## config.mk

```make
export PLATFORM = asap7
export DESIGN_NAME = serial_sub3
export DESIGN_NICKNAME = d
export VERILOG_FILES = /design/src/rtl/calc_pkg.sv /design/src/rtl/full_subtractor.sv /design/src/rtl/serial_sub3.sv
export SDC_FILE = /design/constraint.sdc
export NUM_CORES = 1
export LEC_CHECK = 0
export BUFFER_PORTS_ARGS = -buffer_cell BUFx2_ASAP7_75t_R
export CORE_ASPECT_RATIO = 1.4
export CORE_UTILIZATION = 40
export CORNER = TC
export CTS_CLUSTER_SIZE = 40
export DETAILED_ROUTE_END_ITERATION = 6
export GPL_ROUTABILITY_DRIVEN = 0
export GPL_TIMING_DRIVEN = 0
export HOLD_SLACK_MARGIN = 8.0
export PLACE_DENSITY = 0.66
export SETUP_SLACK_MARGIN = 50.0
export SLEW_MARGIN = 20
export SYNTH_ARGS = -nofsm -noshare
export SYNTH_HDL_FRONTEND = slang
export SYNTH_SLANG_ARGS = --single-unit
```

## constraint.sdc

```tcl
# times in ps, capacitances in fF
create_clock -name clk -period 185 [get_ports clk]
set_input_delay 9.25 -clock clk [delete_from_list [all_inputs] [get_ports clk]]
set_output_delay 9.25 -clock clk [all_outputs]
set_load 5 [all_outputs]
```

## src/rtl/calc_pkg.sv

```systemverilog
// Shared calculator datapath definitions: sequencer states and default operand width.
package calc_pkg;

  localparam int unsigned CALC_W = 3;

  typedef enum logic [1:0] {
    IDLE  = 2'd0,
    SHIFT = 2'd1,
    DONE  = 2'd2
  } state_t;

endpackage

```

## src/rtl/full_subtractor.sv

```systemverilog
// One-bit full subtractor cell: d = a - b - bin, with borrow out.
module full_subtractor (
  input  logic a,
  input  logic b,
  input  logic bin,
  output logic d,
  output logic bout
);

  // Difference and borrow of a single bit position
  always_comb begin
    d    = a ^ b ^ bin;
    bout = (~a & b) | (~(a ^ b) & bin);
  end

endmodule

```

## src/rtl/serial_sub3.sv

```systemverilog
// Bit-serial ripple-borrow subtractor: RESULT = A - B (two's complement, WIDTH+1 bits),
// one bit per clock through a single full_subtractor cell, start/busy/done handshake.
// Optional SERIAL_SUB3_SIGNMAG_EN adds registered NEG / MAG (sign and magnitude) outputs.
module serial_sub3 #(
  parameter int unsigned WIDTH = calc_pkg::CALC_W
) (
  input  logic             clk,
  input  logic             rst_n,
  input  logic             START,
  input  logic [WIDTH-1:0] A,
  input  logic [WIDTH-1:0] B,
  output logic             BUSY,
  output logic             DONE,
  output logic [WIDTH:0]   RESULT
`ifdef SERIAL_SUB3_SIGNMAG_EN
  ,
  output logic             NEG,
  output logic [WIDTH-1:0] MAG
`endif
);

  localparam int unsigned CNT_W = $clog2(WIDTH + 1);

  calc_pkg::state_t state_q, state_d;

  logic [WIDTH-1:0] a_q, a_d;
  logic [WIDTH-1:0] b_q, b_d;
  logic [WIDTH-2:0] diff_q, diff_d;
  logic             bor_q, bor_d;
  logic [CNT_W-1:0] cnt_q, cnt_d;
  logic [WIDTH:0]   result_d;
  logic             busy_d;
  logic             done_d;
  logic             d_c;
  logic             bout_c;
  logic [WIDTH-1:0] dbits_c;
`ifdef SERIAL_SUB3_SIGNMAG_EN
  logic             neg_d;
  logic [WIDTH-1:0] mag_d;
`endif

  // Single subtractor cell, reused every SHIFT cycle on the operand LSBs
  full_subtractor u_fs (
    .a    (a_q[0]),
    .b    (b_q[0]),
    .bin  (bor_q),
    .d    (d_c),
    .bout (bout_c)
  );

  // Complete difference bits as they stand once the current bit is included
  always_comb begin
    dbits_c = {d_c, diff_q};
  end

  // Next-state, datapath and output decode
  always_comb begin
    state_d  = state_q;
    a_d      = a_q;
    b_d      = b_q;
    diff_d   = diff_q;
    bor_d    = bor_q;
    cnt_d    = cnt_q;
    result_d = RESULT;
    busy_d   = 1'b0;
    done_d   = 1'b0;
`ifdef SERIAL_SUB3_SIGNMAG_EN
    neg_d    = NEG;
    mag_d    = MAG;
`endif
    case (state_q)
      calc_pkg::IDLE, calc_pkg::DONE: begin
        if (START) begin
          a_d     = A;
          b_d     = B;
          diff_d  = '0;
          bor_d   = 1'b0;
          cnt_d   = '0;
          busy_d  = 1'b1;
          state_d = calc_pkg::SHIFT;
        end else begin
          state_d = calc_pkg::IDLE;
        end
      end
      calc_pkg::SHIFT: begin
        a_d    = a_q >> 1;
        b_d    = b_q >> 1;
        diff_d = dbits_c[WIDTH-1:1];
        bor_d  = bout_c;
        cnt_d  = cnt_q + CNT_W'(1);
        if (cnt_q == CNT_W'(WIDTH - 1)) begin
          result_d = {bout_c, dbits_c};
          done_d   = 1'b1;
          state_d  = calc_pkg::DONE;
`ifdef SERIAL_SUB3_SIGNMAG_EN
          neg_d    = bout_c;
          mag_d    = bout_c ? WIDTH'(~dbits_c + WIDTH'(1)) : dbits_c;
`endif
        end else begin
          busy_d = 1'b1;
        end
      end
      default: begin
        state_d = calc_pkg::IDLE;
      end
    endcase
  end

  // State, datapath and registered outputs
  always_ff @(posedge clk or negedge rst_n) begin
    if (!rst_n) begin
      state_q <= calc_pkg::IDLE;
      a_q     <= '0;
      b_q     <= '0;
      diff_q  <= '0;
      bor_q   <= 1'b0;
      cnt_q   <= '0;
      RESULT  <= '0;
      BUSY    <= 1'b0;
      DONE    <= 1'b0;
`ifdef SERIAL_SUB3_SIGNMAG_EN
      NEG     <= 1'b0;
      MAG     <= '0;
`endif
    end else begin
      state_q <= state_d;
      a_q     <= a_d;
      b_q     <= b_d;
      diff_q  <= diff_d;
      bor_q   <= bor_d;
      cnt_q   <= cnt_d;
      RESULT  <= result_d;
      BUSY    <= busy_d;
      DONE    <= done_d;
`ifdef SERIAL_SUB3_SIGNMAG_EN
      NEG     <= neg_d;
      MAG     <= mag_d;
`endif
    end
  end

endmodule

```

==> results.toml, run 1 <==
[yosys]
yosysSeqAreaShare_pct = 53.29
synthFlopType = "DFFASRHQNx1"
synth_common_cells = "DFFASRHQNx1 (19), INVx1 (17), OA21x2 (7)"
ys_types = 23
yosysTopAreaCellShare_pct = 53.29
avgSynthCellArea_sq_um = 0.1485
syn_inst = 91
yosysMostFrequentCell = "DFFASRHQNx1"
synth_area_leaders = "DFFASRHQNx1 (53%), INVx1 (5.5%), OA21x2 (5.3%)"
ys_ff_latch = 19
netlist_area_sq_um = 13.52
yosysTopAreaCell = "DFFASRHQNx1"
synth-async-reset-ratio_pct = 100.0
synth_warnings = 1

[setup_path]
cp-start-kind = "flip-flop"
critical_path.max_stage_delay_ps = 66
required_ps = 229
crit_type = "reg2reg"
path_cells = "INVx2 -> FAx1 -> AND2x2 -> AO21x1 -> AO21x1"
cp_max_fo = 2
crit_path_top_delay_cell = "DFFASRHQNx1"
critical_path_arrival_ps = 253
end_kind = "flip-flop"
cp_common_cell = "AO21x1"

[global_route]
overflow = 0
gr-usage-all-layers_pct = 5.767
grt_max_degree = 20
grt_pass1_wl_microns = 452
grt_pass1_vias = 1011

[sta]
maxSlewViolCount = 0
finClkSkew_ps = 4.767
fin_crit_sh_pct = 113.3
worst_pin_slew_ps = 82.41
finalHoldViolCount = 0
maxSlewHeadroom_pct = 74.25
period_minus_slack_ps = 209.6
rsz0062_at_grt = "yes"
tns_ps = -98.45
setup_viol = 12
timing.fmax_mhz = 4771
fin_ws_ps = -24.61

[die]
coreArea_sq_um = 32.81
rows = 25
fp.dieW_microns = 6.912
chipHeight_microns = 8.877
start_util_pct = 41.20
dieArea_sq_um = 61.36
io_pins = 15

[cts]
clk_path_buf_depth = 2
clk_latency_ps = 47
path_clk_slew_ps = 36
htree_levels = 1
cts_sinks = 19
root_buffer = "BUFx2"
cts_tree = "built"
numCtsBuffers = 3

[status]
violations = "negative setup slack"
status = "complete, but fails checks"

[flow_run]
cap_viol_max_count = 0

[drt]
drt-m2-wl_microns = 94
num_vias = 1106
wl_m4_microns = 22
ant_nets = 0
drt_iter0_markers = 22
drt-wirelength-per-cell_microns = 1.311
avgViaCountPerCell = 5.292
finalWirelength_microns = 274
dr_wl_m3_microns = 152
drt_first_pass_iters = 3
drcViolationCount = 0

[place]
dp_hpwl_microns = 181.9
place_area_sq_um = 16.88
portBuffers = 14
place_inst = 173

[finish]
stdcell_count = 209
n_antenna_cell = 0
fillers = 159
final_cell_area_sq_um = 20.32
nNetsFinal = 170
syn2layout_area_growth_pct = 50.37
drive_gt1_share_pct = 48.43

[power]
p_leak_nw = 14.21
powerDensity_nw_per_um2 = 38240
peakVddDrop_mv = 11.82

[min_path]
min-delay-path-class = "in2reg"
metrics by stage:
step | power, mW | setup slack, ps | hold WS (ps) | utilization, %
after floorplan | 0.5258 | -6.374 | -11.91 | -
after global placement | 0.5779 | -20.91 | 23.84 | 51.47
after detailed placement | 0.5829 | -19.53 | 24.15 | 51.47
after CTS | 0.7411 | -24.97 | 8.269 | 59.56
after global routing | 0.8036 | -31.73 | 9.474 | 61.96
final | 0.7773 | -24.61 | 7.570 | 61.96
sequential cells by signal, summed over array words and instances, names as in the netlist:
signal   cells
DONE         1
RESULT       4
b_q          3
state_q      2
diff_q       2
cnt_q        2
BUSY         1
bor_q        1
a_q          3
final timing paths:
path	from	end	slack (ps)	depth (start not counted)
hold reg to reg	a_q[1]	a_q[1]	56	1
setup reg to reg	b_q[0]	diff_q[1]	-25	5
hold / removal	A[1]	a_q[1]	8	5
setup / recovery	b_q[0]	diff_q[1]	-25	5
max in group asynchronous	rst_n	b_q[2]	147	4
min in group asynchronous	rst_n	RESULT[2]	13	4
per-layer routing:
metal / share of wire [%] / track usage, % / up-vias
M4: 8.0 / 1.863 / 6
M6: 0 / 0 / 0
M7: 0 / 0 / -
M3: 55 / 12.97 / 55
M1: - / - / 425
M5: 1.8 / 2.073 / 0
M2: 34 / 10.92 / 620
critical path, delay by kind of cell, from the launching register on:
kind                     cells  cell delay, ps
adder cells (fa/ha/maj)      1              51
flip-flops                   1              66
AND/OR/NAND/NOR              1              31
buffers and inverters        1              16
AO/OA/AOI/OAI                2              41
repair_timing:
| item | CTS | global route |
|---|---|---|
| setup buffers | 14 | 6 |
| pin swaps | 9 | 3 |
| gates resized for setup | 7 | 2 |
| hold buffers | 10 | 2 |
| hold endpoints to repair | 25 | 2 |
| setup endpoints to repair | 25 | 25 |
cell type report:
class                           instances  area (sq um)  share of cell area, %
Multi-Input combinational cell         47         4.986                  24.53
Inverter                               20        0.9914                  4.878
Timing Repair Buffer                   46         3.907                  19.23
Tie cell                               19        0.8311                  4.089
Buffer                                  4        0.5249                  2.582
Clock buffer                            4        0.4228                  2.080
Tap cell                               50         1.458                  7.174
Sequential cell                        19         7.203                  35.44
power by group:
| part | internal [mW] | switching, mW |
|---|---|---|
| Combinational | 0.255 | 0.206 |
| Clock | 0.0394 | 0.0398 |
| Sequential | 0.201 | 0.0364 |
cells in the final DEF (no fill, tap or decap), drive strengths merged:
master     count
AO21           7
OR3            1
NOR2           3
AND2           3
TIEHI         19
BUF           54
AND4           3
NAND2          2
INV           20
AO221          1
OA21           7
OA211          3
FA             1
DFFASRHQN     19
OR5            4
AO32           5
AND3           4
AOI21          2
XNOR2          1
logic make-up (layout without fill, tap and decap cells):
kind of cell,after synthesis,in the layout,synth area share (%)
AO/OA/AOI/OAI,25,25,19.63
XOR/XNOR,1,1,1.187
adder cells (fa/ha/maj),1,1,1.510
buffers and inverters,24,74,9.924
flip-flops,19,19,53.29
other,1,19,0.3236
AND/OR/NAND/NOR,20,20,14.13
Power figures use the tool's default switching activity.
==> run 2, diff against run 1 <==
--- a/config.mk
+++ b/config.mk
@@ -14,6 +14,7 @@
 export GPL_ROUTABILITY_DRIVEN = 0
 export GPL_TIMING_DRIVEN = 0
 export HOLD_SLACK_MARGIN = 8.0
+export MAX_ROUTING_LAYER = M5
 export PLACE_DENSITY = 0.66
 export SETUP_SLACK_MARGIN = 50.0
 export SLEW_MARGIN = 20
==> results.toml, run 2 (synthesized netlist as in run 1, its figures left out) <==
[setup_path]
cp-start-kind = "flip-flop"
end_kind = "flip-flop"
worst_r2r_path_depth = 5
cp_max_fo = 2
crit_type = "reg2reg"
critical_path_arrival_ps = 252
critical_path.endpoint = "diff_q[1]"
rr_startpoint = "b_q[0]"
worst_r2r_endpoint = "diff_q[1]"
required_ps = 229
rrSetupSlack_ps = -24
crit_path_start = "b_q[0]"

[finish]
drive_gt1_share_pct = 48.13
final_cell_mix = "BUFx3 (25), BUFx2 (23), DFFASRHQNx1 (19), TIEHIx1 (19), INVx1 (13)"
largest_registers = "RESULT (4), a_q (3), b_q (3)"
largest_register = "RESULT"
syn2layout_area_growth_pct = 50.59
fillers = 162
n_antenna_cell = 0
final_common_cell = "BUFx3"
nNetsFinal = 171
largest_register_ffs = 4
final_core_util_pct = 62.04

[drt]
num_vias = 1120
drt_first_pass_iters = 2
ant_nets = 0
dr.max_layer_used = "M5"
drcViolationCount = 0
finalWirelength_microns = 280
drt-m2-wl_microns = 97
drt-wirelength-per-cell_microns = 1.333
wl_m4_microns = 22
avgViaCountPerCell = 5.333
dr_wl_m3_microns = 152
drt_iter0_markers = 30

[power]
p_leak_nw = 14.33
peakVddDrop_mv = 11.83
clkPwrFrac_pct = 10.2
power_switching_share_pct = 36.07
combPwrFrac_pct = 59.5
switching_power_uw = 280.5
powerDensity_nw_per_um2 = 38210
seqPwrFrac_pct = 30.3
internal_power_uw = 497.1

[cts]
path_clk_slew_ps = 36
clk_path_buf_depth = 2
cts_sinks = 19
numCtsBuffers = 3
htree_levels = 1
root_buffer = "BUFx2"
clk_latency_ps = 47
cts_tree = "built"

[die]
fp.dieW_microns = 6.912
start_util_pct = 41.20
chipHeight_microns = 8.877
io_pins = 15
dieArea_sq_um = 61.36
coreArea_sq_um = 32.81
rows = 25

[sta]
tns_ps = -85.28
worst_pin_slew_ps = 83.30
finalHoldViolCount = 0
setup_viol = 10
period_minus_slack_ps = 208.6
maxSlewViolCount = 0
finClkSkew_ps = 4.707
fin_ws_ps = -23.56
fin_crit_sh_pct = 112.7
maxSlewHeadroom_pct = 73.97
timing.fmax_mhz = 4795
rsz0062_at_grt = "yes"

[min_path]
min-delay-path-class = "in2reg"

[place]
portBuffers = 14
dp_slack_ps = -19.55
dp_hpwl_microns = 181.9

[global_route]
gr-usage-all-layers_pct = 7.472
grt_pass1_wl_microns = 450
overflow = 0
grt_max_degree = 20
grt_pass1_vias = 997

[status]
status = "complete, but fails checks"
violations = "negative setup slack"

[flow_run]
cap_viol_max_count = 0
## run 2: changes by cell type in the layout (fill, tap and decap cells not counted)
| cell | change |
|---|---|
| NOR2x1 | +1 |
| BUFx3 | +1 |
| NOR2x2 | -1 |
## run 2: cell type report
cell class                      count  area, sq um  share of cell area (%)
Multi-Input combinational cell     47        4.928                   24.21
Tap cell                           50        1.458                   7.163
Tie cell                           19       0.8311                   4.083
Clock buffer                        4       0.4228                   2.077
Sequential cell                    19        7.203                   35.39
Inverter                           20       0.9914                   4.871
Buffer                              4       0.5249                   2.579
Timing Repair Buffer               47        3.995                   19.63
## run 2: power groups by stage
| stage | combinational (mW) | clock, mW | sequential, mW |
|---|---|---|---|
| 6_report | 0.463 | 0.0793 | 0.236 |
| 5_1_grt | 0.482 | 0.0822 | 0.239 |
| 4_1_cts | 0.426 | 0.0788 | 0.237 |
| 3_5_place_dp | 0.334 | 0 | 0.249 |
| 3_3_place_gp | 0.331 | 0 | 0.247 |
| 2_1_floorplan | 0.284 | 0 | 0.242 |
## run 2: how the worst min path moves through the flow
stage          start  endpoint  slack, ps  cells after the start
3_5_place_dp   rst_n  cnt_q[1]         24                      1
4_1_cts         A[1]    a_q[1]          8                      5
5_1_grt         A[1]    a_q[1]         10                      5
3_3_place_gp   rst_n  cnt_q[1]         24                      1
6_report        A[1]    a_q[1]         10                      5
2_1_floorplan  rst_n      BUSY        -12                      0
## run 2: critical path, stage by stage, from the launching register on
cell and delay, ps:
DFFASRHQNx1 66, INVx2 16, FAx1 50, AND2x2 31, AO21x1 21, AO21x1 20
## run 2: timing repair
action | 4_1_cts | 5_1_grt
hold endpoints to repair | 25 | 2
hold buffers | 10 | 2
setup buffers | 14 | 7
setup endpoints to repair | 25 | 25
pin swaps | 8 | 3
resized for setup | 7 | 1
## run 2: through the flow
stage / std cells / hold slack, ps / power (mW) / area, sq um
after detailed placement: 173 / 24.16 / 0.5828 / 16.88
final: 210 / 9.868 / 0.7777 / 20.35
after global placement: 173 / 23.86 / 0.5779 / 16.88
after floorplan: 109 / -11.91 / 0.5258 / 14.41
after CTS: 201 / 8.259 / 0.7412 / 19.54
after global routing: 210 / 10.09 / 0.8037 / 20.35
## run 2: routing by layer
layer / vias up / GRT usage [%]
M7: - / -
M6: 0 / -
M5: 0 / 2.211
M4: 6 / 1.796
M3: 62 / 12.66
M2: 625 / 11.17
M1: 427 / -
==> run 3, diff against run 2 <==
--- a/config.mk
+++ b/config.mk
@@ -5,19 +5,20 @@
 export SDC_FILE = /design/constraint.sdc
 export NUM_CORES = 1
 export LEC_CHECK = 0
-export BUFFER_PORTS_ARGS = -buffer_cell BUFx2_ASAP7_75t_R
 export CORE_ASPECT_RATIO = 1.4
 export CORE_UTILIZATION = 40
 export CORNER = TC
 export CTS_CLUSTER_SIZE = 40
 export DETAILED_ROUTE_END_ITERATION = 6
+export DONT_BUFFER_PORTS = 1
 export GPL_ROUTABILITY_DRIVEN = 0
 export GPL_TIMING_DRIVEN = 0
 export HOLD_SLACK_MARGIN = 8.0
 export MAX_ROUTING_LAYER = M5
-export PLACE_DENSITY = 0.66
+export PLACE_DENSITY = 0.62
 export SETUP_SLACK_MARGIN = 50.0
 export SLEW_MARGIN = 20
 export SYNTH_ARGS = -nofsm -noshare
 export SYNTH_HDL_FRONTEND = slang
 export SYNTH_SLANG_ARGS = --single-unit
+export TNS_END_PERCENT = 20
==> constraint.sdc (replaced) <==
# times in ps, capacitances in fF
create_clock -name clk -period 185 [get_ports clk]
set_input_delay 18.5 -clock clk [delete_from_list [all_inputs] [get_ports clk]]
set_output_delay 18.5 -clock clk [all_outputs]
set_load 5 [all_outputs]
==> results.toml, run 3 (synthesized netlist as in run 1, its figures left out) <==
[power]
peakVddDrop_mv = 11.85
p_leak_nw = 11.53
clkPwrFrac_pct = 11.5
p_total_uw = 676.4
switching_power_uw = 263.5
power_switching_share_pct = 38.96
seqPwrFrac_pct = 35.6
powerDensity_nw_per_um2 = 37170
internal_power_uw = 412.9
combPwrFrac_pct = 52.8

[sta]
hold_ws_ps = 8.018
period_minus_slack_ps = 217.9
maxSlewHeadroom_pct = 73.71
setup_viol = 9
finalHoldViolCount = 0
maxSlewViolCount = 0
finClkSkew_ps = 4.054
timing.fmax_mhz = 4589
worst_pin_slew_ps = 84.13
fin_crit_sh_pct = 117.8
rsz0062_at_grt = "yes"
fin_ws_ps = -32.89

[drt]
dr_wl_m3_microns = 143
ant_nets = 0
drcViolationCount = 0
wl_m4_microns = 17
dr.max_layer_used = "M5"
drt_first_pass_iters = 2
drt_iter0_markers = 13
drt-m2-wl_microns = 94
drt-wirelength-per-cell_microns = 1.401
num_vias = 1030
avgViaCountPerCell = 5.508
finalWirelength_microns = 262

[setup_path]
crit_type = "reg2reg"
crit_path_start = "b_q[0]"
path_cells = "INVx2 -> FAx1 -> AND2x2 -> AO21x1 -> AO21x1"
critical_path_arrival_ps = 262
crit_family = "flip-flops"
rr_startpoint = "b_q[0]"
cp_common_cell = "AO21x1"
required_ps = 229
critPathBufInv = 1
critical_path.max_stage_delay_ps = 67
end_kind = "flip-flop"
cp_max_fo = 2
crit_path_top_delay_cell = "DFFASRHQNx1"
cp-start-kind = "flip-flop"

[cts]
htree_levels = 1
cts_tree = "built"
clk_path_buf_depth = 2
path_clk_slew_ps = 35
cts_sinks = 19
numCtsBuffers = 3
clk_latency_ps = 46
root_buffer = "BUFx2"

[finish]
largest_register = "RESULT"
n_antenna_cell = 0
final_cell_area_sq_um = 18.20
final_core_util_pct = 55.47
largest_registers = "RESULT (4), a_q (3), b_q (3)"
final_cell_mix = "DFFASRHQNx1 (19), TIEHIx1 (19), BUFx2 (19)"
largest_register_ffs = 4
nNetsFinal = 148
syn2layout_area_growth_pct = 34.62
drive_gt1_share_pct = 43.80

[die]
fp.dieW_microns = 6.912
start_util_pct = 41.20
rows = 25
chipHeight_microns = 8.877
io_pins = 15
coreArea_sq_um = 32.81
dieArea_sq_um = 61.36

[place]
dp_hpwl_microns = 179.2
dp_slack_ps = -27.87
portBuffers = 0
place_area_sq_um = 15.79

[min_path]
min-delay-path-class = "in2async"

[global_route]
grt_max_degree = 20
grt_pass1_vias = 1016
overflow = 0
gr-usage-all-layers_pct = 7.328
grt_pass1_wl_microns = 448

[status]
status = "complete, but fails checks"
violations = "negative setup slack"

[flow_run]
cap_viol_max_count = 0
run 3: cell count changes in the layout (fill, tap and decap cells not counted), sizes merged:
cell,before,now
BUF,55,32
run 3: per-layer routing:
metal | global-route usage (%) | up-vias
M1 | - | 381
M2 | 11.06 | 584
M3 | 12.81 | 56
M4 | 1.464 | 9
M5 | 1.797 | 0
M6 | - | 0
M7 | - | -
run 3: final timing paths:
path / slack (ps) / cells after the start / end
min in group clk: 11 / 3 / a_q[2]
setup reg to reg: -33 / 5 / diff_q[1]
hold reg to reg: 56 / 1 / a_q[1]
max in group asynchronous: 150 / 3 / b_q[2]
hold / removal: 8 / 3 / b_q[1]
setup / recovery: -33 / 5 / diff_q[1]
run 3: final cells by class:
type                            instances  area, sq um
Multi-Input combinational cell         47        4.928
Tap cell                               50        1.458
Clock buffer                            4       0.4228
Timing Repair Buffer                   24        1.866
Buffer                                  4       0.4082
Tie cell                               19       0.8311
Inverter                               20        1.079
Sequential cell                        19        7.203
Fill cell                             180        14.61
run 3: worst reg2reg max path, delay by kind of cell, from the launching register on:
| kind | cells | stage delay, ps |
|---|---|---|
| adder cells (fa/ha/maj) | 1 | 59 |
| AO/OA/AOI/OAI | 2 | 41 |
| flip-flops | 1 | 67 |
| AND/OR/NAND/NOR | 1 | 32 |
| buffers and inverters | 1 | 16 |
run 3: power groups by stage:
stage / Clock (mW) / Sequential (mW) / Combinational, mW
global placement: 0 / 0.246 / 0.302
floorplan: 0 / 0.242 / 0.279
detailed placement: 0 / 0.248 / 0.306
global route: 0.0815 / 0.244 / 0.373
CTS: 0.0789 / 0.240 / 0.358
finish: 0.0781 / 0.241 / 0.357
run 3: timing repair:
action / CTS / global route
hold buffers: 16 / 0
hold endpoints to repair: 30 / 0
pin swaps: 11 / 2
setup endpoints to repair: 25 / 25
setup buffers: 8 / 0
gates resized for setup: 8 / 0
run 3: stage by stage:
stage | setup TNS, ps | instances
2_1_floorplan | -8.697 | 109
5_1_grt | -133.6 | 187
6_report | -88.69 | 187
3_5_place_dp | -105.2 | 159
4_1_cts | -77.25 | 187
3_3_place_gp | -82.37 | 159
